This run uses the ASAP7 PDK with modified .lib files. The gates' delay, capacitance and power values were changed, so the results differ from those of the original ASAP7. The other PDK files (.lef, .gds, wire RC) are unchanged.

==> config.mk <==
export PLATFORM = asap7
export DESIGN_NAME = cpu_core_mc
export DESIGN_NICKNAME = d
export VERILOG_FILES = /design/src/rtl/cpu_core_mc.sv
export SDC_FILE = /design/constraint.sdc
export NUM_CORES = 1
export LEC_CHECK = 0
export BUFFER_PORTS_ARGS = -buffer_cell BUFx2_ASAP7_75t_R
export CAP_MARGIN = 40
export CORE_UTILIZATION = 55
export CORNER = WC
export CTS_CLUSTER_SIZE = 14
export DETAILED_ROUTE_END_ITERATION = 7
export PLACE_DENSITY = 0.8
export SLEW_MARGIN = 30
export SYNTH_ARGS = -nofsm -noshare
export SYNTH_HDL_FRONTEND = slang
export SYNTH_SLANG_ARGS = --single-unit
export WC_NLDM_LIB_FILES = /design/modified/asap7sc7p5t_AO_RVT_SS_nldm_211120.lib /design/modified/asap7sc7p5t_INVBUF_RVT_SS_nldm_220122.lib /design/modified/asap7sc7p5t_OA_RVT_SS_nldm_211120.lib /design/modified/asap7sc7p5t_SIMPLE_RVT_SS_nldm_211120.lib /design/modified/asap7sc7p5t_SEQ_RVT_SS_nldm_220123.lib
==> constraint.sdc <==
# times in ps, capacitances in fF
create_clock -name clk -period 830 [get_ports clk]
set_input_delay 124.5 -clock clk [delete_from_list [all_inputs] [get_ports clk]]
set_output_delay 124.5 -clock clk [all_outputs]
set_load 1 [all_outputs]
==> src/rtl/cpu_core_mc.sv <==
// cpu_core_mc: multi-cycle 8-bit-class CPU core.
// It fetches instructions over a req/valid handshake (FETCH) and then executes them (EXEC).
// It has a HALT instruction, a retire strobe and a combinational debug read port.
// Instruction format: {op[3:0], a[RA-1:0], b[RA-1:0]}. Results are written to R[a].
module cpu_core_mc #(
    parameter int DATA_W = 8,
    parameter int NREG   = 8,
    parameter int PC_W   = 4,
    localparam int RA    = $clog2(NREG),
    localparam int IW    = 4 + 2 * RA
) (
    input  logic              clk,
    input  logic              reset,
    output logic              imem_req,
    output logic [PC_W-1:0]   imem_addr,
    input  logic              imem_valid,
    input  logic [IW-1:0]     imem_data,
    output logic [PC_W-1:0]   pc,
    output logic              retire,
    output logic              halted,
    output logic              flag_z,
    output logic              flag_c,
    input  logic [RA-1:0]     dbg_addr,
    output logic [DATA_W-1:0] dbg_data
);

    typedef enum logic [1:0] {
        ST_IDLE  = 2'd0,
        ST_FETCH = 2'd1,
        ST_EXEC  = 2'd2,
        ST_HALT  = 2'd3
    } state_t;

    localparam logic [3:0] OP_ADD  = 4'h0;
    localparam logic [3:0] OP_SUB  = 4'h1;
    localparam logic [3:0] OP_AND  = 4'h2;
    localparam logic [3:0] OP_OR   = 4'h3;
    localparam logic [3:0] OP_XOR  = 4'h4;
    localparam logic [3:0] OP_NOT  = 4'h5;
    localparam logic [3:0] OP_MOV  = 4'h6;
    localparam logic [3:0] OP_MOVI = 4'h7;
    localparam logic [3:0] OP_CMP  = 4'h8;
    localparam logic [3:0] OP_JMP  = 4'h9;
    localparam logic [3:0] OP_JZ   = 4'hA;
    localparam logic [3:0] OP_JNZ  = 4'hB;
    localparam logic [3:0] OP_HALT = 4'hC;

    state_t              state_q;
    logic                imem_req_q;
    logic                retire_q;
    logic                halted_q;
    logic [IW-1:0]       ir_q;
    logic [PC_W-1:0]     pc_q;
    logic                z_q;
    logic                c_q;
    logic [DATA_W-1:0]   regs_q [NREG];

    logic [3:0]          op_s;
    logic [RA-1:0]       a_s;
    logic [RA-1:0]       b_s;
    logic [DATA_W-1:0]   ra_s;
    logic [DATA_W-1:0]   rb_s;
    logic [DATA_W:0]     sum_s;
    logic [DATA_W:0]     diff_s;
    logic [DATA_W-1:0]   res_d;
    logic                wr_en_s;
    logic                upd_z_s;
    logic                upd_c_s;
    logic                c_d;
    logic [PC_W-1:0]     pc_inc_s;
    logic [PC_W-1:0]     pc_tgt_s;
    logic [PC_W-1:0]     pc_d;

    assign op_s = ir_q[IW-1 -: 4];
    assign a_s  = ir_q[2*RA-1 -: RA];
    assign b_s  = ir_q[RA-1:0];

    assign imem_req  = imem_req_q;
    assign imem_addr = pc_q;
    assign pc        = pc_q;
    assign retire    = retire_q;
    assign halted    = halted_q;
    assign flag_z    = z_q;
    assign flag_c    = c_q;
    assign dbg_data  = regs_q[dbg_addr];

    // Decode the latched instruction into the ALU result, flag updates and the next PC.
    always_comb begin
        ra_s     = regs_q[a_s];
        rb_s     = regs_q[b_s];
        sum_s    = {1'b0, ra_s} + {1'b0, rb_s};
        // The MSB of the widened difference is the borrow, i.e. Ra < Rb unsigned.
        diff_s   = {1'b0, ra_s} - {1'b0, rb_s};
        pc_inc_s = pc_q + PC_W'(1);
        // The jump target {a,b} is truncated or zero-extended to the PC width.
        pc_tgt_s = PC_W'({a_s, b_s});
        res_d    = '0;
        wr_en_s  = 1'b0;
        upd_z_s  = 1'b0;
        upd_c_s  = 1'b0;
        c_d      = 1'b0;
        pc_d     = pc_inc_s;
        case (op_s)
            OP_ADD: begin
                res_d   = sum_s[DATA_W-1:0];
                c_d     = sum_s[DATA_W];
                wr_en_s = 1'b1;
                upd_z_s = 1'b1;
                upd_c_s = 1'b1;
            end
            OP_SUB: begin
                res_d   = diff_s[DATA_W-1:0];
                c_d     = diff_s[DATA_W];
                wr_en_s = 1'b1;
                upd_z_s = 1'b1;
                upd_c_s = 1'b1;
            end
            OP_AND: begin
                res_d   = ra_s & rb_s;
                wr_en_s = 1'b1;
                upd_z_s = 1'b1;
                upd_c_s = 1'b1;
            end
            OP_OR: begin
                res_d   = ra_s | rb_s;
                wr_en_s = 1'b1;
                upd_z_s = 1'b1;
                upd_c_s = 1'b1;
            end
            OP_XOR: begin
                res_d   = ra_s ^ rb_s;
                wr_en_s = 1'b1;
                upd_z_s = 1'b1;
                upd_c_s = 1'b1;
            end
            OP_NOT: begin
                res_d   = ~rb_s;
                wr_en_s = 1'b1;
                upd_z_s = 1'b1;
                upd_c_s = 1'b1;
            end
            OP_MOV: begin
                res_d   = rb_s;
                wr_en_s = 1'b1;
            end
            OP_MOVI: begin
                res_d   = DATA_W'(b_s);
                wr_en_s = 1'b1;
            end
            OP_CMP: begin
                res_d   = diff_s[DATA_W-1:0];
                c_d     = diff_s[DATA_W];
                upd_z_s = 1'b1;
                upd_c_s = 1'b1;
            end
            OP_JMP: begin
                pc_d = pc_tgt_s;
            end
            OP_JZ: begin
                if (z_q) begin
                    pc_d = pc_tgt_s;
                end else begin
                    pc_d = pc_inc_s;
                end
            end
            OP_JNZ: begin
                if (!z_q) begin
                    pc_d = pc_tgt_s;
                end else begin
                    pc_d = pc_inc_s;
                end
            end
            OP_HALT: begin
                pc_d = pc_q;
            end
            default: begin
                pc_d = pc_inc_s;
            end
        endcase
    end

    // Control FSM with registered handshake, retire and halted outputs.
    always_ff @(posedge clk or negedge reset) begin
        if (!reset) begin
            state_q    <= ST_IDLE;
            imem_req_q <= 1'b0;
            retire_q   <= 1'b0;
            halted_q   <= 1'b0;
            ir_q       <= '0;
        end else begin
            case (state_q)
                ST_IDLE: begin
                    state_q    <= ST_FETCH;
                    imem_req_q <= 1'b1;
                end
                ST_FETCH: begin
                    if (imem_valid) begin
                        ir_q       <= imem_data;
                        state_q    <= ST_EXEC;
                        imem_req_q <= 1'b0;
                        retire_q   <= 1'b1;
                    end
                end
                ST_EXEC: begin
                    retire_q <= 1'b0;
                    if (op_s == OP_HALT) begin
                        state_q  <= ST_HALT;
                        halted_q <= 1'b1;
                    end else begin
                        state_q    <= ST_FETCH;
                        imem_req_q <= 1'b1;
                    end
                end
                ST_HALT: begin
                    state_q <= ST_HALT;
                end
                default: begin
                    state_q    <= ST_IDLE;
                    imem_req_q <= 1'b0;
                    retire_q   <= 1'b0;
                end
            endcase
        end
    end

    // Architectural state (PC, register file, flags) commits on the edge that ends EXEC.
    always_ff @(posedge clk or negedge reset) begin
        if (!reset) begin
            pc_q <= '0;
            z_q  <= 1'b0;
            c_q  <= 1'b0;
            for (int i = 0; i < NREG; i++) begin
                regs_q[i] <= '0;
            end
        end else if (state_q == ST_EXEC) begin
            pc_q <= pc_d;
            if (wr_en_s) begin
                regs_q[a_s] <= res_d;
            end
            if (upd_z_s) begin
                z_q <= (res_d == '0);
            end
            if (upd_c_s) begin
                c_q <= c_d;
            end
        end
    end

endmodule

==> asap7_excerpts/config.mk <==
# Some lines of asap7/config.mk
# A value set with ?= is a default, which the design's own settings replace.
export DONT_USE_CELLS          = *x1p*_ASAP7* *xp*_ASAP7*
export DONT_USE_CELLS          += SDF* ICG*
export IO_PLACER_H             ?= M4
export IO_PLACER_V             ?= M5
export MIN_ROUTING_LAYER       ?= M2
export MIN_CLK_ROUTING_LAYER   ?= M4
export MAX_ROUTING_LAYER       ?= M7
==> asap7_excerpts/tech.lef <==
# Some lines of asap7/lef/asap7_tech_1x_201209.lef
LAYER M1
  TYPE ROUTING ;
  DIRECTION VERTICAL ;
  PITCH 0.036 ;
  WIDTH 0.018 ;
END M1
LAYER M2
  TYPE ROUTING ;
  DIRECTION HORIZONTAL ;
  WIDTH 0.018 ;
  PITCH 0.045 0.036 ;
END M2
LAYER M3
  TYPE ROUTING ;
  DIRECTION VERTICAL ;
  PITCH 0.036 ;
  WIDTH 0.018 ;
END M3
LAYER M4
  TYPE ROUTING ;
  DIRECTION HORIZONTAL ;
  PITCH 0.048 ;
  WIDTH 0.024 ;
END M4
LAYER M5
  TYPE ROUTING ;
  DIRECTION VERTICAL ;
  PITCH 0.048 ;
  WIDTH 0.024 ;
END M5
LAYER M6
  TYPE ROUTING ;
  DIRECTION HORIZONTAL ;
  PITCH 0.064 ;
  WIDTH 0.032 ;
END M6
LAYER M7
  TYPE ROUTING ;
  DIRECTION VERTICAL ;
  PITCH 0.064 ;
  WIDTH 0.032 ;
  TYPE ROUTING ;
  DIRECTION VERTICAL ;
END M7
# Some lines of asap7/lef/asap7sc7p5t_28_R_1x_220121a.lef
SITE asap7sc7p5t
  CLASS CORE ;
  SIZE 0.054 BY 0.270 ;
END asap7sc7p5t
==> asap7_excerpts/setRC.tcl <==
# Some lines of asap7/setRC.tcl
# Resistance in kohm and capacitance in fF, per um of wire. Final timing uses extracted values instead.
set_layer_rc -layer M2 -resistance 4.62311E-02 -capacitance 1.84542E-01
set_layer_rc -layer M3 -resistance 3.63251E-02 -capacitance 1.53955E-01
set_layer_rc -layer M4 -resistance 2.03083E-02 -capacitance 1.89434E-01
set_layer_rc -layer M5 -resistance 1.93005E-02 -capacitance 1.71593E-01
set_layer_rc -layer M6 -resistance 1.18619E-02 -capacitance 1.76146E-01
set_layer_rc -layer M7 -resistance 1.25311E-02 -capacitance 1.47030E-01
set_wire_rc -signal -resistance 3.23151E-02 -capacitance 1.73323E-01
set_wire_rc -clock -resistance 5.13971E-02 -capacitance 1.44549E-01
==> asap7_excerpts/modified/cells.lib <==
/* modified .lib (not the original values) */
/* An excerpt, not the whole library; the values are the modified ones that the flow read. Cells:
   for some kinds of gate, the type with the most total area after synthesis of the first run. It
   also covers part of the worst setup path after layout of the first run. Delay tables are given
   for some arcs of that path, cut to the rows and columns near its slews and loads. Where several
   tables fit an arc's edges, the slowest sets its delay; tables that set no delay on this path are
   left out. The other tables are samples, cut to their first index points. All files have the units
   and conditions of the first. Other cells, attributes and tables are omitted. */
/* /design/modified/asap7sc7p5t_AO_RVT_SS_nldm_211120.lib (modified) */
library (asap7sc7p5t_AO_RVT_SS_nldm_211120) {
  delay_model : table_lookup;
  capacitive_load_unit (1,ff);
  leakage_power_unit : "1pW";
  time_unit : "1ps";
  voltage_unit : "1V";
  nom_voltage : 0.63;
  lu_table_template (delay_template_7x7_x1) {
    variable_1 : input_net_transition;
    variable_2 : total_output_net_capacitance;
  }
  cell (AO21x1_ASAP7_75t_R) {
    area : 0.08748;
    leakage_power () {
      value : 941.386;
    }
    pin (Y) {
      direction : output;
      function : "(A1 * A2) + (B)";
      timing () {
        related_pin : "B";
        timing_sense : positive_unate;
        timing_type : combinational;
        when : "(!A1 * A2)";
        cell_rise (delay_template_7x7_x1) {
          index_1 ("10, 20, 40");
          index_2 ("2.88, 5.76, 11.52");
          values ( \
            "23.2941, 35.3352, 59.2903", \
            "25.6029, 37.6394, 61.6095", \
            "29.343, 41.4153, 65.3978" \
          );
        }
      }
    }
    pin (A1) {
      direction : input;
      capacitance : 0.380734;
      rise_capacitance : 0.380734;
      fall_capacitance : 0.375224;
    }
    pin (A2) {
      direction : input;
      capacitance : 0.390906;
      rise_capacitance : 0.39073;
      fall_capacitance : 0.390906;
    }
    pin (B) {
      direction : input;
      capacitance : 0.391564;
      rise_capacitance : 0.388752;
      fall_capacitance : 0.391564;
    }
  }
}
/* /design/modified/asap7sc7p5t_INVBUF_RVT_SS_nldm_220122.lib (modified) */
library (asap7sc7p5t_INVBUF_RVT_SS_nldm_211120) {
  lu_table_template (delay_template_7x7_x1) {
    variable_1 : input_net_transition;
    variable_2 : total_output_net_capacitance;
  }
  cell (BUFx2_ASAP7_75t_R) {
    area : 0.0729;
    leakage_power () {
      value : 1433.28;
    }
    pin (Y) {
      direction : output;
      function : "A";
    }
    pin (A) {
      direction : input;
      capacitance : 0.400135;
      rise_capacitance : 0.400135;
      fall_capacitance : 0.400036;
    }
  }
  cell (BUFx6f_ASAP7_75t_R) {
    area : 0.1458;
    pin (Y) {
      direction : output;
      function : "A";
      timing () {
        related_pin : "A";
        timing_sense : positive_unate;
        timing_type : combinational;
        cell_rise (delay_template_7x7_x1) {
          index_1 ("80, 160, 320");
          index_2 ("11.52, 23.04, 46.08");
          values ( \
            "53.8005, 66.7992, 92.318", \
            "67.689, 80.7289, 106.195", \
            "86.6614, 99.8607, 125.121" \
          );
        }
      }
    }
    pin (A) {
      direction : input;
      capacitance : 0.8842;
      rise_capacitance : 0.8842;
      fall_capacitance : 0.883236;
    }
  }
  cell (INVx1_ASAP7_75t_R) {
    area : 0.04374;
    leakage_power () {
      value : 735.444;
    }
    pin (Y) {
      direction : output;
      function : "!A";
      timing () {
        related_pin : "A";
        timing_sense : negative_unate;
        timing_type : combinational;
        cell_fall (delay_template_7x7_x1) {
          index_1 ("40, 80, 160");
          index_2 ("1.44, 2.88, 5.76");
          values ( \
            "16.7088, 22.6662, 32.5695", \
            "22.901, 31.2597, 43.5542", \
            "31.1476, 42.6656, 60.1173" \
          );
        }
      }
    }
    pin (A) {
      direction : input;
      capacitance : 0.416712;
      rise_capacitance : 0.416712;
      fall_capacitance : 0.416241;
    }
  }
}
/* /design/modified/asap7sc7p5t_OA_RVT_SS_nldm_211120.lib (modified) */
library (asap7sc7p5t_OA_RVT_SS_nldm_211120) {
  lu_table_template (delay_template_7x7_x1) {
    variable_1 : input_net_transition;
    variable_2 : total_output_net_capacitance;
  }
  power_lut_template (power_template_7x7_x1) {
    variable_1 : input_transition_time;
    variable_2 : total_output_net_capacitance;
  }
  cell (OA211x2_ASAP7_75t_R) {
    area : 0.11664;
    pin (Y) {
      direction : output;
      function : "(A1 * B * C) + (A2 * B * C)";
      timing () {
        related_pin : "C";
        timing_sense : positive_unate;
        timing_type : combinational;
        when : "(A1 * A2 * B)";
        cell_fall (delay_template_7x7_x1) {
          index_1 ("5, 10, 20");
          index_2 ("1.44, 2.88");
          values ( \
            "64.7099, 72.0977", \
            "66.5604, 73.91", \
            "70.4993, 77.861" \
          );
        }
      }
    }
    pin (A1) {
      direction : input;
      capacitance : 0.330338;
      rise_capacitance : 0.328539;
      fall_capacitance : 0.330338;
    }
    pin (A2) {
      direction : input;
      capacitance : 0.351424;
      rise_capacitance : 0.351424;
      fall_capacitance : 0.351096;
    }
    pin (B) {
      direction : input;
      capacitance : 0.266408;
      rise_capacitance : 0.266408;
      fall_capacitance : 0.262753;
    }
    pin (C) {
      direction : input;
      capacitance : 0.273864;
      rise_capacitance : 0.273864;
      fall_capacitance : 0.268836;
    }
  }
  cell (OA21x2_ASAP7_75t_R) {
    area : 0.10206;
    leakage_power () {
      value : 3019.77;
    }
    pin (Y) {
      direction : output;
      function : "(A1 * B) + (A2 * B)";
      internal_power () {
        related_pin : "B";
        when : "(!A1 * A2)";
        rise_power (power_template_7x7_x1) {
          index_1 ("5, 10");
          index_2 ("1.44, 2.88");
          values ( \
            "0.115629, 0.120709", \
            "0.114012, 0.118912" \
          );
        }
      }
    }
    pin (A1) {
      direction : input;
      capacitance : 0.374494;
      rise_capacitance : 0.371082;
      fall_capacitance : 0.374494;
    }
    pin (A2) {
      direction : input;
      capacitance : 0.396335;
      rise_capacitance : 0.396335;
      fall_capacitance : 0.395766;
    }
    pin (B) {
      direction : input;
      capacitance : 0.388074;
      rise_capacitance : 0.388074;
      fall_capacitance : 0.383649;
    }
  }
}
/* /design/modified/asap7sc7p5t_SIMPLE_RVT_SS_nldm_211120.lib (modified) */
library (asap7sc7p5t_SIMPLE_RVT_SS_nldm_211120) {
  lu_table_template (delay_template_7x7_x1) {
    variable_1 : input_net_transition;
    variable_2 : total_output_net_capacitance;
  }
  power_lut_template (power_template_7x7_x1) {
    variable_1 : input_transition_time;
    variable_2 : total_output_net_capacitance;
  }
  cell (AND2x2_ASAP7_75t_R) {
    area : 0.08748;
    leakage_power () {
      value : 2484.31;
    }
    pin (Y) {
      direction : output;
      function : "(A * B)";
      timing () {
        related_pin : "A";
        timing_sense : positive_unate;
        timing_type : combinational;
        cell_rise (delay_template_7x7_x1) {
          index_1 ("5, 10, 20");
          index_2 ("1.44, 2.88, 5.76");
          values ( \
            "29.4649, 35.3729, 45.7787", \
            "30.9497, 36.8548, 47.2679", \
            "33.6774, 39.5641, 49.974" \
          );
        }
      }
    }
    pin (A) {
      direction : input;
      capacitance : 0.308772;
      rise_capacitance : 0.308772;
      fall_capacitance : 0.301636;
    }
    pin (B) {
      direction : input;
      capacitance : 0.338368;
      rise_capacitance : 0.338023;
      fall_capacitance : 0.338368;
    }
  }
  cell (FAx1_ASAP7_75t_R) {
    area : 0.20412;
    pin (CON) {
      direction : output;
      function : "(!A * !B) + (!A * !CI) + (!B * !CI)";
      timing () {
        related_pin : "CI";
        timing_sense : negative_unate;
        timing_type : combinational;
        when : "(!A * B)";
        cell_rise (delay_template_7x7_x1) {
          index_1 ("20, 40");
          index_2 ("1.44, 2.88");
          values ( \
            "48.1825, 69.8236", \
            "55.147, 77.008" \
          );
        }
      }
    }
    pin (SN) {
      direction : output;
      function : "(A * B * !CI) + (A * !B * CI) + (!A * B * CI) + (!A * !B * !CI)";
    }
    pin (A) {
      direction : input;
      capacitance : 1.39558;
      rise_capacitance : 1.39558;
      fall_capacitance : 1.39284;
    }
    pin (B) {
      direction : input;
      capacitance : 1.52701;
      rise_capacitance : 1.52616;
      fall_capacitance : 1.52701;
    }
    pin (CI) {
      direction : input;
      capacitance : 1.15876;
      rise_capacitance : 1.15494;
      fall_capacitance : 1.15876;
    }
  }
  cell (MAJx2_ASAP7_75t_R) {
    area : 0.13122;
    leakage_power () {
      value : 3228.78;
    }
    pin (Y) {
      direction : output;
      function : "(A * B) + (A * C) + (B * C)";
    }
    pin (A) {
      direction : input;
      capacitance : 0.46138;
      rise_capacitance : 0.461143;
      fall_capacitance : 0.46138;
    }
    pin (B) {
      direction : input;
      capacitance : 0.868371;
      rise_capacitance : 0.861399;
      fall_capacitance : 0.868371;
    }
    pin (C) {
      direction : input;
      capacitance : 0.732575;
      rise_capacitance : 0.732575;
      fall_capacitance : 0.731159;
    }
  }
  cell (NAND2x1_ASAP7_75t_R) {
    area : 0.08748;
    leakage_power () {
      value : 611.94;
    }
    pin (Y) {
      direction : output;
      function : "(!A) + (!B)";
      timing () {
        related_pin : "A";
        timing_sense : negative_unate;
        timing_type : combinational;
        cell_fall (delay_template_7x7_x1) {
          index_1 ("20, 40, 80");
          index_2 ("0.72, 1.44, 2.88");
          values ( \
            "12.1866, 15.0282, 20.3404", \
            "15.2108, 18.6165, 24.6587", \
            "19.3603, 23.8591, 31.2753" \
          );
        }
      }
      internal_power () {
        related_pin : "B";
        rise_power (power_template_7x7_x1) {
          index_1 ("5, 10");
          index_2 ("0.72, 1.44, 2.88");
          values ( \
            "0.130061, 0.134129, 0.137088", \
            "0.124719, 0.129813, 0.133341" \
          );
        }
      }
    }
    pin (A) {
      direction : input;
      capacitance : 0.647429;
      rise_capacitance : 0.647429;
      fall_capacitance : 0.624694;
    }
    pin (B) {
      direction : input;
      capacitance : 0.647111;
      rise_capacitance : 0.647046;
      fall_capacitance : 0.647111;
    }
  }
  cell (NOR2x1_ASAP7_75t_R) {
    area : 0.08748;
    leakage_power () {
      value : 1541.88;
    }
    pin (Y) {
      direction : output;
      function : "(!A * !B)";
      timing () {
        related_pin : "A";
        timing_sense : negative_unate;
        timing_type : combinational;
        cell_rise (delay_template_7x7_x1) {
          index_1 ("5, 10");
          index_2 ("0.72, 1.44, 2.88");
          values ( \
            "9.62184, 12.8304, 19.1775", \
            "10.748, 13.9804, 20.3536" \
          );
        }
      }
    }
    pin (A) {
      direction : input;
      capacitance : 0.949607;
      rise_capacitance : 0.922223;
      fall_capacitance : 0.949607;
    }
    pin (B) {
      direction : input;
      capacitance : 0.965211;
      rise_capacitance : 0.965211;
      fall_capacitance : 0.96347;
    }
  }
  cell (OR3x1_ASAP7_75t_R) {
    area : 0.08748;
    leakage_power () {
      value : 865.253;
    }
    pin (Y) {
      direction : output;
      function : "(A) + (B) + (C)";
    }
    pin (A) {
      direction : input;
      capacitance : 0.389917;
      rise_capacitance : 0.389917;
      fall_capacitance : 0.389392;
    }
    pin (B) {
      direction : input;
      capacitance : 0.362741;
      rise_capacitance : 0.358059;
      fall_capacitance : 0.362741;
    }
    pin (C) {
      direction : input;
      capacitance : 0.363111;
      rise_capacitance : 0.356768;
      fall_capacitance : 0.363111;
    }
  }
  cell (OR4x1_ASAP7_75t_R) {
    area : 0.10206;
    pin (Y) {
      direction : output;
      function : "(A) + (B) + (C) + (D)";
      timing () {
        related_pin : "D";
        timing_sense : positive_unate;
        timing_type : combinational;
        cell_fall (delay_template_7x7_x1) {
          index_1 ("20, 40, 80");
          index_2 ("5.76, 11.52");
          values ( \
            "63.1299, 83.234", \
            "65.2962, 85.4291", \
            "69.1696, 89.32" \
          );
        }
      }
    }
    pin (A) {
      direction : input;
      capacitance : 0.393331;
      rise_capacitance : 0.393331;
      fall_capacitance : 0.391331;
    }
    pin (B) {
      direction : input;
      capacitance : 0.362015;
      rise_capacitance : 0.357472;
      fall_capacitance : 0.362015;
    }
    pin (C) {
      direction : input;
      capacitance : 0.359156;
      rise_capacitance : 0.353542;
      fall_capacitance : 0.359156;
    }
    pin (D) {
      direction : input;
      capacitance : 0.372712;
      rise_capacitance : 0.365857;
      fall_capacitance : 0.372712;
    }
  }
  cell (TIEHIx1_ASAP7_75t_R) {
    area : 0.04374;
    leakage_power () {
      value : 0.677112;
    }
    pin (H) {
      direction : output;
      function : "1";
    }
  }
  cell (XNOR2x2_ASAP7_75t_R) {
    area : 0.16038;
    leakage_power () {
      value : 2197.57;
    }
    pin (Y) {
      direction : output;
      function : "(A * B) + (!A * !B)";
    }
    pin (A) {
      direction : input;
      capacitance : 0.784906;
      rise_capacitance : 0.784198;
      fall_capacitance : 0.784906;
    }
    pin (B) {
      direction : input;
      capacitance : 0.747148;
      rise_capacitance : 0.747148;
      fall_capacitance : 0.673074;
    }
  }
  cell (XOR2x2_ASAP7_75t_R) {
    area : 0.16038;
    pin (Y) {
      direction : output;
      function : "(A * !B) + (!A * B)";
      timing () {
        related_pin : "B";
        timing_sense : negative_unate;
        timing_type : combinational;
        when : "A";
        cell_rise (delay_template_7x7_x1) {
          index_1 ("20, 40");
          index_2 ("1.44, 2.88");
          values ( \
            "41.5675, 46.2343", \
            "46.748, 51.4019" \
          );
        }
      }
    }
    pin (A) {
      direction : input;
      capacitance : 0.737112;
      rise_capacitance : 0.681651;
      fall_capacitance : 0.737112;
    }
    pin (B) {
      direction : input;
      capacitance : 0.784006;
      rise_capacitance : 0.784006;
      fall_capacitance : 0.777042;
    }
  }
}
/* /design/modified/asap7sc7p5t_SEQ_RVT_SS_nldm_220123.lib (modified) */
library (asap7sc7p5t_SEQ_RVT_SS_nldm_220123) {
  lu_table_template (delay_template_7x7) {
    variable_1 : input_net_transition;
    variable_2 : total_output_net_capacitance;
  }
  power_lut_template (passive_power_template_7x1) {
    variable_1 : input_transition_time;
  }
  cell (DFFASRHQNx1_ASAP7_75t_R) {
    area : 0.37908;
    leakage_power () {
      value : 4565;
    }
    pin (QN) {
      direction : output;
      function : "IQN";
      timing () {
        related_pin : "CLK";
        timing_sense : non_unate;
        timing_type : rising_edge;
        cell_rise (delay_template_7x7) {
          index_1 ("40, 80");
          index_2 ("2.88, 5.76, 11.52");
          values ( \
            "101.857, 122.617, 158.751", \
            "111.996, 132.756, 168.881" \
          );
        }
      }
    }
    pin (CLK) {
      direction : input;
      capacitance : 0.399263;
      rise_capacitance : 0.399263;
      fall_capacitance : 0.398724;
      internal_power () {
        when : "(!D * !RESETN * !SETN * !QN)";
        rise_power (passive_power_template_7x1) {
          index_1 ("5, 10, 20");
          values ( \
            "0.180428, 0.179092, 0.176975" \
          );
        }
      }
    }
    pin (D) {
      direction : input;
      capacitance : 0.485586;
      rise_capacitance : 0.485586;
      fall_capacitance : 0.479958;
    }
    pin (RESETN) {
      direction : input;
      capacitance : 0.647703;
      rise_capacitance : 0.647703;
      fall_capacitance : 0.644981;
    }
    pin (SETN) {
      direction : input;
      capacitance : 0.944297;
      rise_capacitance : 0.944297;
      fall_capacitance : 0.943828;
    }
    ff (IQN,IQNN) {
      clear : "!SETN";
      clocked_on : "CLK";
      next_state : "!D";
      preset : "!RESETN";
    }
  }
}
The following results are with the modified .lib, not the original.
# Word level (Yosys, flattened, before mapping)
# Index checks and enable logic that the tools add are counted.
# word_totals
output_inout_bits	21
regBits	85
latch_bits	0
elab_cells	91
mem_count	0
romBits	0
in_bits	16
ram_bits	0
# classes
bitwise	8
multipliers	0
muxes	27
shifts	0
reduce_logical	16
eq_ne	17
n_addsub	3
magnitude_cmp	4
n_div	0
# op_table
op	count
binary-select mux 8 bit (select 3 bit)	3
bitwise mux 64 bit	1
one-hot mux 8 bit (8 select lines)	1
two-way mux 8 bit	7
demux 8 bit (select 3 bit)	1
equality test 4 bit (second input constant)	5
equality test 4 x 3 -> 1 bit (second input constant)	4
one-hot mux 4 bit (4 select lines)	1
greater-or-equal comparator 4 bit (second input constant)	3
inverter 3 -> 4 bit	3
AND reduction 2 bit	6
adder 8 x 8 -> 9 bit	1
subtractor 8 x 8 -> 9 bit	1
bitwise AND 8 bit	1
equality test 4 x 2 -> 1 bit (second input constant)	2
zero test 8 bit	1
two-way mux 4 bit	2
inverter 8 bit	1
bitwise OR 8 bit	1
one-hot mux 2 bit (4 select lines)	1
OR reduction 8 bit	1
XOR 8 bit	1
OR reduction 7 bit	1
two-way mux 1 bit	5
17 further kinds	21

# Depth between registers and ports, before layout
# Gate-level depths: netlist of the first run.
# logic_depth
word_depth	7
depth_mapped	20
mapped_depth_nobuf	17

# Worst setup path after synthesis of the first run
# OpenSTA, ideal clock, no wires.
# synth_timing
kind	register to register
from	register ir_q[0]
to	register regs_q[15] (netlist bit)
path_stages_with_launch	20
arrival_ps	709.5
path_slack_ps	89.9
required_ps	799.3
path_cell_list	DFFASRHQNx1 > INVx1 > BUFx2 > NAND2x1 > OA211x2 > OR4x1 > BUFx3 > FAx1 > INVx1 > FAx1 > INVx1 > MAJx2 > AO211x2 > OA211x2 > XOR2x2 > AO21x1 > AO21x1 > BUFx3 > OA21x2 > BUFx3
# synth_between
elab_chain_len	7
word_cells_on_any_way	12
cone_classes	2 x add/sub; 5 x mux; 5 x bitwise
# synth_rtl
item	line_no	rtl
from (decl)	52	logic [IW-1:0] ir_q;
from (signal assigned)	198	ir_q <= imem_data;
inverter 3 -> 4 bit (not written as such) (*)	90	rb_s = regs_q[b_s];
binary-select mux 8 bit (select 3 bit) (*)	90	
two-way mux 8 bit (not written as such) (*) (2 in series)	90	
adder 8 x 8 -> 9 bit, or another cell as far along	91	sum_s = {1'b0, ra_s} + {1'b0, rb_s};
one-hot mux 8 bit (8 select lines) (*)	103	case (op_s)
bitwise mux 64 bit (*)	238	regs_q[a_s] <= res_d;
to (signal, indexed assignment)	238	
to (decl)	56	logic [DATA_W-1:0] regs_q [NREG];
# Mark *: on every way between the ends. The rest lies on a longest branch, timed or not. The select of a mux whose other input is x is not followed.
# A chain may end at the register's enable or synchronous reset.

# Worst setup path after layout of the first run
# Ends and elaborated chain as after synthesis.

# Cells and area after synthesis of the first run, for the excerpt's cell types
# synth_cells_by_type
cell	count	area_um2
DFFASRHQNx1	85	32.222
NAND2x1	130	11.372
OA21x2	92	9.390
BUFx2	128	9.331
OA211x2	70	8.165
AO21x1	79	6.911
INVx1	87	3.805
AND2x2	39	3.412
OR3x1	36	3.149
NOR2x1	31	2.712
MAJx2	11	1.443
XNOR2x2	9	1.443
OR4x1	12	1.225
BUFx6f	6	0.875
XOR2x2	5	0.802
FAx1	3	0.612
TIEHIx1	1	0.044
types not in the excerpt (24)	122	15.178
total	946	112.091

# Worst setup path after layout of the first run, arc by arc
# With extracted wires. A load is pins plus wire; the timer also models wire resistance, so a delay can differ from the table's value at that load.
# layout_path_start
kind	register to register
launch_clock_arrival_ps	95.5
# layout_arcs
cell	pins	edge_in_out	wire_delay_in_ps	in_slew_ps	fanout	output_load_fF	cell_delay_ps
DFFASRHQNx1	CLK to QN	rise to rise	0.0	40.1	12	7.59	133.8
BUFx6f	A to Y	rise to rise	0.4	120.8	21	12.81	61.4
NAND2x1	A to Y	rise to fall	2.4	41.9	1	0.35	13.6
OA211x2	C to Y	fall to fall	0.0	16.8	1	0.56	64.7
OR4x1	D to Y	fall to fall	0.1	23.2	7	6.76	66.1
FAx1	B to CON	fall to rise	1.5	58.7	1	0.52	50.6
INVx1	A to Y	rise to fall	0.0	66.1	2	1.79	22.5
FAx1	CI to CON	fall to rise	0.1	24.5	2	1.53	51.0
INVx1	A to Y	rise to fall	0.1	95.6	2	1.53	25.0
MAJx2	A to Y	fall to fall	0.1	27.0	2	1.10	51.2
AO211x2	A2 to Y	fall to fall	0.1	20.6	1	0.31	23.2
OA211x2	B to Y	fall to fall	0.0	7.2	2	1.32	61.9
XOR2x2	B to Y	fall to rise	0.1	27.3	1	0.54	40.6
AO21x1	A2 to Y	rise to rise	0.1	10.7	1	0.53	16.1
AO21x1	B to Y	rise to rise	0.0	10.9	9	5.44	33.7
OA21x2	A1 to Y	rise to rise	1.0	56.4	1	0.76	50.5
# layout_capture
arrival_ps	867.5
required_ps	899.2
path_slack_ps	31.7

The following results are with the modified .lib, not the original.
==> flow_summary.yaml, run 1 <==
worst_hold_path:
  hold_path.class: "primary input to asynchronous set/reset pin"
sta:
  final.setup_skew_ps: 6.43
  fin_crit_ps: 798
  worst_slew_pin_slew_ps: 162
  hold_violations: 0
  fin_crit_sh: 0.962
  maxSlewHeadroom: 0.493
  maxSlewViolCount: 0
  rsz0062_at_grt: "false"
  fmaxAchievable_mhz: 1250
  setup_tns_ps: 0
  setup_viol: 0
  setup_slack_ps: 31.7
layout:
  layout_common_cells: "NAND2x1, OA21x2, INVx1, DFFASRHQNx1, TIEHIx1"
  multiInputGateArea_sq_um: 64.0
  fill_cells: 1090
  nNetsFinal: 960
  fin_area_sq_um: 113
  mostFrequentLayoutCell: "NAND2x1"
  stdcell_count: 1050
  seqCellArea_sq_um: 32.2
  n_antenna_cell: 0
  area_growth_pct: 1.04
  drive_gt1_frac: 0.338
pwr:
  ir_worst_vdd_mv: 0.682
  leakagePower_nw: 1410
  p_int_mw: 0.0689
  power_frac_seq: 0.403
  switchingPower_mw: 0.0390
  clockPowerShare: 0.476
  p_sw_frac: 0.357
  p_per_area_mw_per_mm2: 965
  p_comb_frac: 0.121
route:
  detail_route.iter0.violations: 224
  ant_nets: 0
  drc: 0
  dr_total_vias: 8569
  drt_wl_total_microns: 2600
  dr.pass1.iters: 4
  routedWlPerCell_microns: 2.47
  vias_per_cell: 8.16
placed_design:
  place_congestion: 0.618
  dp_cells: 1029
  place_hpwl_microns: 1860
  pre_cts_slack_ps: 40.4
  place_area_sq_um: 111
  io_buffers: 36
synthesis:
  synth.largest_area_cell: "DFFASRHQNx1"
  synth_seq_cells: 85
  async_flop_share: 1.00
  synth_area_leaders: "DFFASRHQNx1, NAND2x1, OA21x2, BUFx2, OA211x2"
  seq_area_frac_synth: 0.287
  synth_area_sq_um: 112
  synthCells: 946
  ys_types: 41
  synth_area_per_cell_sq_um: 0.118
  synth_top_area_frac: 0.287
  yosysWarnings: 1
  synth_ff_type: "DFFASRHQNx1"
die:
  start_util: 0.562
  chipHeight_microns: 16.3
  die_x_microns: 16.3
  std_cell_rows: 52
  ios: 37
  coreArea_sq_um: 199
  die-area_sq_um: 265
setup_path:
  cp-end-kind: "flip-flop"
  rrSetupSlack_ps: 32
  crit_type: "flip-flop to flip-flop"
  start_kind: "flip-flop"
  crit_arrival_ps: 867
  path_max_fanout: 21
  cp.required_ps: 899
status:
  status: "complete, no violations"
cts:
  clk_latency_ps: 96
  path_clk_slew_ps: 40
  cts_hold_buf: 0
  h-tree-depth: 3
  cts_tree: "built"
  cts-root-buf: "BUFx4"
  cts_sinks: 85
  clockBufferDepth: 2
  cts-buffers-inserted: 9
grt:
  grt_pass1_wl_microns: 3910
  grt.overflow.total: 0
  grt_pass1_vias: 7221
  grt_max_degree: 86
  grt_use_total: 0.117
job:
  drv_cap: 0
[per-layer routing]
| metal | GRT usage | wire, microns |
|---|---|---|
| M2 | 0.279 | 895 |
| M3 | 0.239 | 1280 |
| M4 | 0.0324 | 377 |
| M5 | 0.0187 | 44 |
| M6 | 0 | 0 |
| M7 | 0 | 0 |
[cells in the mapped netlist, drive strengths merged (9+ instances only)]
| library cell | count |
|---|---|
| AND2 | 40 |
| AND3 | 14 |
| AO21 | 79 |
| AO221 | 14 |
| AO32 | 11 |
| BUF | 153 |
| DFFASRHQN | 85 |
| INV | 87 |
| MAJ | 11 |
| NAND2 | 130 |
| NOR2 | 31 |
| OA21 | 92 |
| OA211 | 70 |
| OAI21 | 9 |
| OR2 | 12 |
| OR3 | 36 |
| OR4 | 12 |
| XNOR2 | 10 |
[through the flow]
stage | util | hold WS (ps) | total power [mW]
after floorplan | - | 71.4 | 0.0545
after global placement | 0.555 | 74.3 | 0.0577
after detailed placement | 0.555 | 77.6 | 0.0578
after CTS | 0.563 | 50.8 | 0.109
after global routing | 0.568 | 27.3 | 0.114
final | 0.568 | 35.7 | 0.109
[area by class of cell]
type,count,share of cell area
Clock buffer,9,0.00811
Inverter,87,0.0336
Sequential cell,85,0.285
Tap cell,104,0.0268
Multi-Input combinational cell,620,0.565
Tie cell,85,0.0328
Clock inverter,7,0.00721
Timing Repair Buffer,53,0.0421
[flip-flops by register name, indices dropped and copies added, names as in the netlist]
name,flops
imem_addr,4
flag_z,1
regs_q,64
halted,1
flag_c,1
imem_req,1
retire,1
ir_q,10
state_q,2
[power groups by stage]
stage	clock, mW	combinational (mW)	sequential, mW
floorplan	0	0.00896	0.0455
detailed placement	0	0.0122	0.0455
finish	0.0520	0.0132	0.0441
global placement	0	0.0122	0.0455
global route	0.0557	0.0140	0.0440
CTS	0.0527	0.0123	0.0441
[worst max-delay path, stage by stage, from the launching register on]
cell         delay, ps
DFFASRHQNx1        134
BUFx6f              61
NAND2x1             14
OA211x2             65
OR4x1               66
FAx1                51
INVx1               23
FAx1                51
INVx1               25
MAJx2               51
AO211x2             23
OA211x2             62
XOR2x2              41
AO21x1              16
AO21x1              34
OA21x2              51
[final timing paths]
kind	start	depth (start not counted)	endpoint
worst min-delay path	reset	2	regs_q[57]
worst max register to register	ir_q[0]	15	regs_q[15]
min in group clk	imem_data[0]	2	ir_q[0]
worst min register to register	halted	1	halted
worst max-delay path	ir_q[0]	15	regs_q[15]
max in group asynchronous	reset	3	retire
[logic make-up (layout without fill, tap and decap cells)]
| group | count (synthesis) | in the layout | share of synthesized area |
|---|---|---|---|
| adders and majority gates | 14 | 14 | 0.0183 |
| AOI/OAI and AO/OA | 302 | 302 | 0.299 |
| and+or+nand+nor | 289 | 289 | 0.232 |
| xor gates and xnor gates | 15 | 15 | 0.0216 |
| DFF | 85 | 85 | 0.287 |
| buffers and inverters | 240 | 156 | 0.141 |
| other | 1 | 85 | 0.000390 |
[timing repair]
item,4_1_cts,5_1_grt
endpoints found under the setup margin,0,1
setup buffers,0,3
gates resized for setup,0,0
Note: power is estimated with default switching activity, not from simulation.
==> run 2: changes to the inputs <==
- CORE_MARGIN: unset -> 2.5
- PLACE_DENSITY: 0.8 -> 0.75
The following results are with the modified .lib, not the original.
==> run 2 against run 1 <==
  * Sequential cell count stayed put
  * Critical path depth stayed put
  * Global-route usage is 2.9 points lower
  * Non-clock buffer count is 1 higher
  * Sequential share of layout area hardly changed
  * Utilization hardly changed
  * Maximum frequency hardly changed
  * First-iteration DRC count is 0.45% higher
  * Count of clock-buffer cells in the layout is 2 higher
  * Critical path type unchanged
==> flow_summary.yaml, run 2 (same netlist as run 1, synthesis figures left out) <==
cts:
  clockBufferDepth: 2
  cts_tree: "built"
  cts_sinks: 85
  cts_hold_buf: 0
  cts_resized: 0
  cts_setup_buffers: 0
  clk_latency_ps: 97
  path_clk_slew_ps: 39
  cts-root-buf: "BUFx4"
  h-tree-depth: 3
  cts-buffers-inserted: 9
setup_path:
  crit_slowest_cell: "DFFASRHQNx1"
  startpoint: "ir_q[0]"
  cp.required_ps: 901
  path_max_fanout: 17
  reg2reg_from: "ir_q[0]"
  start_kind: "flip-flop"
  critPathTopFamily: "compound AO/OA/AOI/OAI gates"
  crit_arrival_ps: 869
  path_cells: "BUFx3 -> NAND2x1 -> OA211x2 -> OR4x1 -> FAx1 -> INVx1 -> FAx1 -> INVx1 -> MAJx2 -> AO211x2 -> OA211x2 -> XOR2x2 -> AO21x1 -> AO21x1 -> OA21x2"
  cp_num_buf_inv: 3
  cp-end-kind: "flip-flop"
  crit_type: "flip-flop to flip-flop"
  crit_path_max_incr_delay_ps: 128
pwr:
  p_int_mw: 0.0700
  p_sw_frac: 0.360
  clockPowerShare: 0.487
  power_frac_seq: 0.395
  power_mw: 0.112
  p_per_area_mw_per_mm2: 985
  ir_worst_vdd_mv: 0.500
  p_comb_frac: 0.118
  switchingPower_mw: 0.0402
  leakagePower_nw: 1410
placed_design:
  place_area_sq_um: 111
  place_hpwl_microns: 2030
  dp_cells: 1035
  io_buffers: 36
  place_congestion: 0.648
sta:
  worst_slew_pin_slew_ps: 163
  maxSlewViolCount: 0
  hold_slack_ps: 27.7
  final.setup_skew_ps: 6.25
  setup_viol: 0
  setup_tns_ps: 0
  maxSlewHeadroom: 0.489
  hold_violations: 0
  rsz0062_at_grt: "false"
  fmaxAchievable_mhz: 1250
  fin_crit_sh: 0.961
  fin_crit_ps: 798
layout:
  fin_area_sq_um: 113
  n_antenna_cell: 0
  area_growth_pct: 1.03
  drive_gt1_frac: 0.339
  nNetsFinal: 961
  regMostFlops: "regs_q"
  stdcell_count: 1051
  largest_reg_flops: 64
  fill_cells: 1106
  mostFrequentLayoutCell: "NAND2x1"
  layout_common_cells: "NAND2x1, OA21x2, INVx1, DFFASRHQNx1, TIEHIx1"
grt:
  grt.overflow.total: 0
  grt_pass1_vias: 7396
  grt_pass1_wl_microns: 4170
  grt_max_degree: 37
  grt_use_total: 0.0885
route:
  ant_nets: 0
  detail_route.iter0.violations: 225
  vias_per_cell: 8.16
  drc: 0
  routedWlPerCell_microns: 2.63
  drt_wl_total_microns: 2770
  dr.pass1.iters: 4
  dr_total_vias: 8579
die:
  ios: 37
  die-area_sq_um: 372
  die_x_microns: 19.3
  chipHeight_microns: 19.3
  start_util: 0.562
  std_cell_rows: 52
  coreArea_sq_um: 199
worst_hold_path:
  hold_path.class: "primary input to asynchronous set/reset pin"
status:
  status: "complete, no violations"
job:
  drv_cap: 0
==> run 2: path summary, 6_finish.rpt <==
path,end,slack [ps],cells past startpoint
worst min-delay path,regs_q[29],28,1
min in group clk,ir_q[0],56,2
worst max register to register,regs_q[39],32,15
worst min register to register,halted,77,1
max in group asynchronous,regs_q[18],659,2
worst max-delay path,regs_q[39],32,15
==> run 2: worst register-to-register path: stages, from the launching register on <==
cell and delay, ps:
DFFASRHQNx1 128, BUFx3 69, NAND2x1 16, OA211x2 64, OR4x1 66, FAx1 53
INVx1 23, FAx1 49, INVx1 24, MAJx2 51, AO211x2 23, OA211x2 63
XOR2x2 41, AO21x1 16, AO21x1 35, OA21x2 53
==> run 2: cell type report <==
type / instances / area [sq um] / share of cell area
multi-input cells: 620 / 64.0 / 0.565
inverters: 87 / 3.81 / 0.0336
well taps: 104 / 3.03 / 0.0268
clock inverters: 5 / 0.685 / 0.00605
repair buffers: 54 / 4.74 / 0.0418
flip-flops and latches: 85 / 32.2 / 0.285
clock buffers: 11 / 1.06 / 0.00940
tie cells: 85 / 3.72 / 0.0328
==> run 2: per-layer routing <==
metal / track usage / wire [microns]
M5: 0.0158 / 46
M2: 0.214 / 1000
M3: 0.178 / 1350
M6: 0 / 0
M4: 0.0207 / 362
M7: 0 / 0
==> run 2: stage by stage <==
stage           util  worst slack, ps
6_report       0.568             32.2
5_1_grt        0.568             8.85
4_1_cts        0.568             37.5
3_5_place_dp   0.559             44.8
3_3_place_gp   0.556             51.2
2_1_floorplan      -             89.9
==> run 2: power groups by stage <==
stage / logic [mW] / registers, mW / clock network [mW]
finish: 0.0132 / 0.0440 / 0.0543
floorplan: 0.00896 / 0.0455 / 0
global route: 0.0141 / 0.0440 / 0.0578
CTS: 0.0131 / 0.0440 / 0.0544
detailed placement: 0.0131 / 0.0455 / 0
global placement: 0.0124 / 0.0455 / 0
==> run 3: changes to the inputs <==
- CORE_ASPECT_RATIO: unset -> 1.75
The following results are with the modified .lib, not the original.
==> run 3 against run 2 <==
  * Worst hold slack improved by 2.9 ps
  * Die area rose by 1.5%
  * Global-route usage fell by 0.22 points
  * Critical path depth did not move
  * Largest cell class unchanged
==> flow_summary.yaml, run 3 (same netlist as run 1, synthesis figures left out) <==
placed_design:
  place_hpwl_microns: 2080
  place_congestion: 0.632
  dp_cells: 1074
  io_buffers: 36
grt:
  grt_use_total: 0.0863
  grt_pass1_vias: 7566
  grt.overflow.total: 0
  grt_max_degree: 86
  grt_pass1_wl_microns: 4120
sta:
  setup_viol: 0
  final.setup_skew_ps: 7.36
  worst_slew_pin_slew_ps: 152
  setup_tns_ps: 0
  fmaxAchievable_mhz: 1230
  fin_crit_ps: 812
  maxSlewViolCount: 0
  rsz0062_at_grt: "false"
  hold_violations: 0
  fin_crit_sh: 0.978
  maxSlewHeadroom: 0.525
status:
  status: "complete, no violations"
cts:
  cts_resized: 0
  cts_sinks: 85
  cts_hold_buf: 0
  path_clk_slew_ps: 43
  cts_tree: "built"
  cts-root-buf: "BUFx4"
  clockBufferDepth: 2
  cts-buffers-inserted: 9
  clk_latency_ps: 98
  cts_setup_buffers: 0
  h-tree-depth: 3
setup_path:
  rrSetupSlack_ps: 18
  start_kind: "flip-flop"
  crit_type: "flip-flop to flip-flop"
  cp.required_ps: 902
  cp-end-kind: "flip-flop"
  crit_arrival_ps: 883
  path_max_fanout: 37
layout:
  mostFrequentLayoutCell: "NAND2x1"
  fill_cells: 1172
  n_antenna_cell: 0
  layout_common_cells: "NAND2x1, OA21x2, INVx1, DFFASRHQNx1, TIEHIx1"
  stdcell_count: 1092
  largest_reg_flops: 64
  drive_gt1_frac: 0.344
  nNetsFinal: 968
  area_growth_pct: 2.80
  regMostFlops: "regs_q"
die:
  ios: 37
  coreArea_sq_um: 200
  std_cell_rows: 69
  die-area_sq_um: 377
  die_x_microns: 15.8
  start_util: 0.560
  chipHeight_microns: 23.9
route:
  drc: 0
  detail_route.iter0.violations: 316
  vias_per_cell: 7.84
  ant_nets: 0
  dr.pass1.iters: 5
  drt_wl_total_microns: 2750
  routedWlPerCell_microns: 2.52
  dr_total_vias: 8556
pwr:
  ir_worst_vdd_mv: 0.742
  leakagePower_nw: 1430
  p_per_area_mw_per_mm2: 980
job:
  drv_cap: 0
worst_hold_path:
  hold_path.class: "primary input to asynchronous set/reset pin"
run 3: cell count changes in the layout (fill, tap and decap cells not counted), sizes merged:
cell	change
CKINVDC	+1
BUF	+5
INV	+1
run 3: cell type report:
cell class | instances | area (sq um) | share of cell area
clock buffers | 9 | 0.919 | 0.00797
tie cells | 85 | 3.72 | 0.0323
flip-flops and latches | 85 | 32.2 | 0.280
well taps | 138 | 4.02 | 0.0349
repair buffers | 61 | 5.47 | 0.0475
clock inverters | 7 | 1.09 | 0.00949
inverters | 87 | 3.81 | 0.0330
multi-input cells | 620 | 64.0 | 0.555
run 3: stage by stage:
step | hold slack, ps | util | area [sq um] | total power [mW] | worst slack [ps]
after global placement | 74.7 | 0.562 | 113 | 0.0580 | 50.9
after floorplan | 71.4 | - | 116 | 0.0545 | 89.9
after global routing | 25.6 | 0.576 | 115 | 0.117 | 1.18
after CTS | 42.4 | 0.572 | 115 | 0.113 | 33.9
final | 30.7 | 0.576 | 115 | 0.113 | 18.3
after detailed placement | 75.0 | 0.562 | 113 | 0.0581 | 36.3
run 3: path summary, 6_finish.rpt:
kind,cells after the start,start,endpoint
worst max register to register,15,ir_q[0],regs_q[7]
min in group clk,2,imem_data[0],ir_q[0]
max in group asynchronous,4,reset,regs_q[14]
worst min-delay path,2,reset,imem_req
worst min register to register,1,halted,halted
worst max-delay path,15,ir_q[0],regs_q[7]
run 3: worst max-delay path, cell delays in order (launching register included):
cell	delay, ps
DFFASRHQNx1	137
BUFx6f	70
NAND2x1	16
OA211x2	65
OR4x1	52
FAx1	41
INVx1	22
FAx1	58
INVx1	26
MAJx2	52
AO211x2	23
OA211x2	62
XOR2x2	40
AO21x1	16
AO21x1	39
OA21x2	54
run 3: power by group:
part	leakage, nW	total, mW	internal (mW)	switching, mW
registers	178	0.0440	0.0438	0
logic	1230	0.0134	0.00480	0.00735
clock network	23.7	0.0555	0.0217	0.0338
run 3: per-layer routing:
metal | track usage | up-vias | part of all wire | routed length, microns
M1 | - | 3075 | - | -
M2 | 0.167 | 4818 | 0.31 | 851
M3 | 0.207 | 591 | 0.57 | 1560
M4 | 0.0150 | 72 | 0.093 | 255
M5 | 0.0227 | 0 | 0.030 | 83
M6 | 0 | 0 | 0 | 0
M7 | 0 | - | 0 | 0
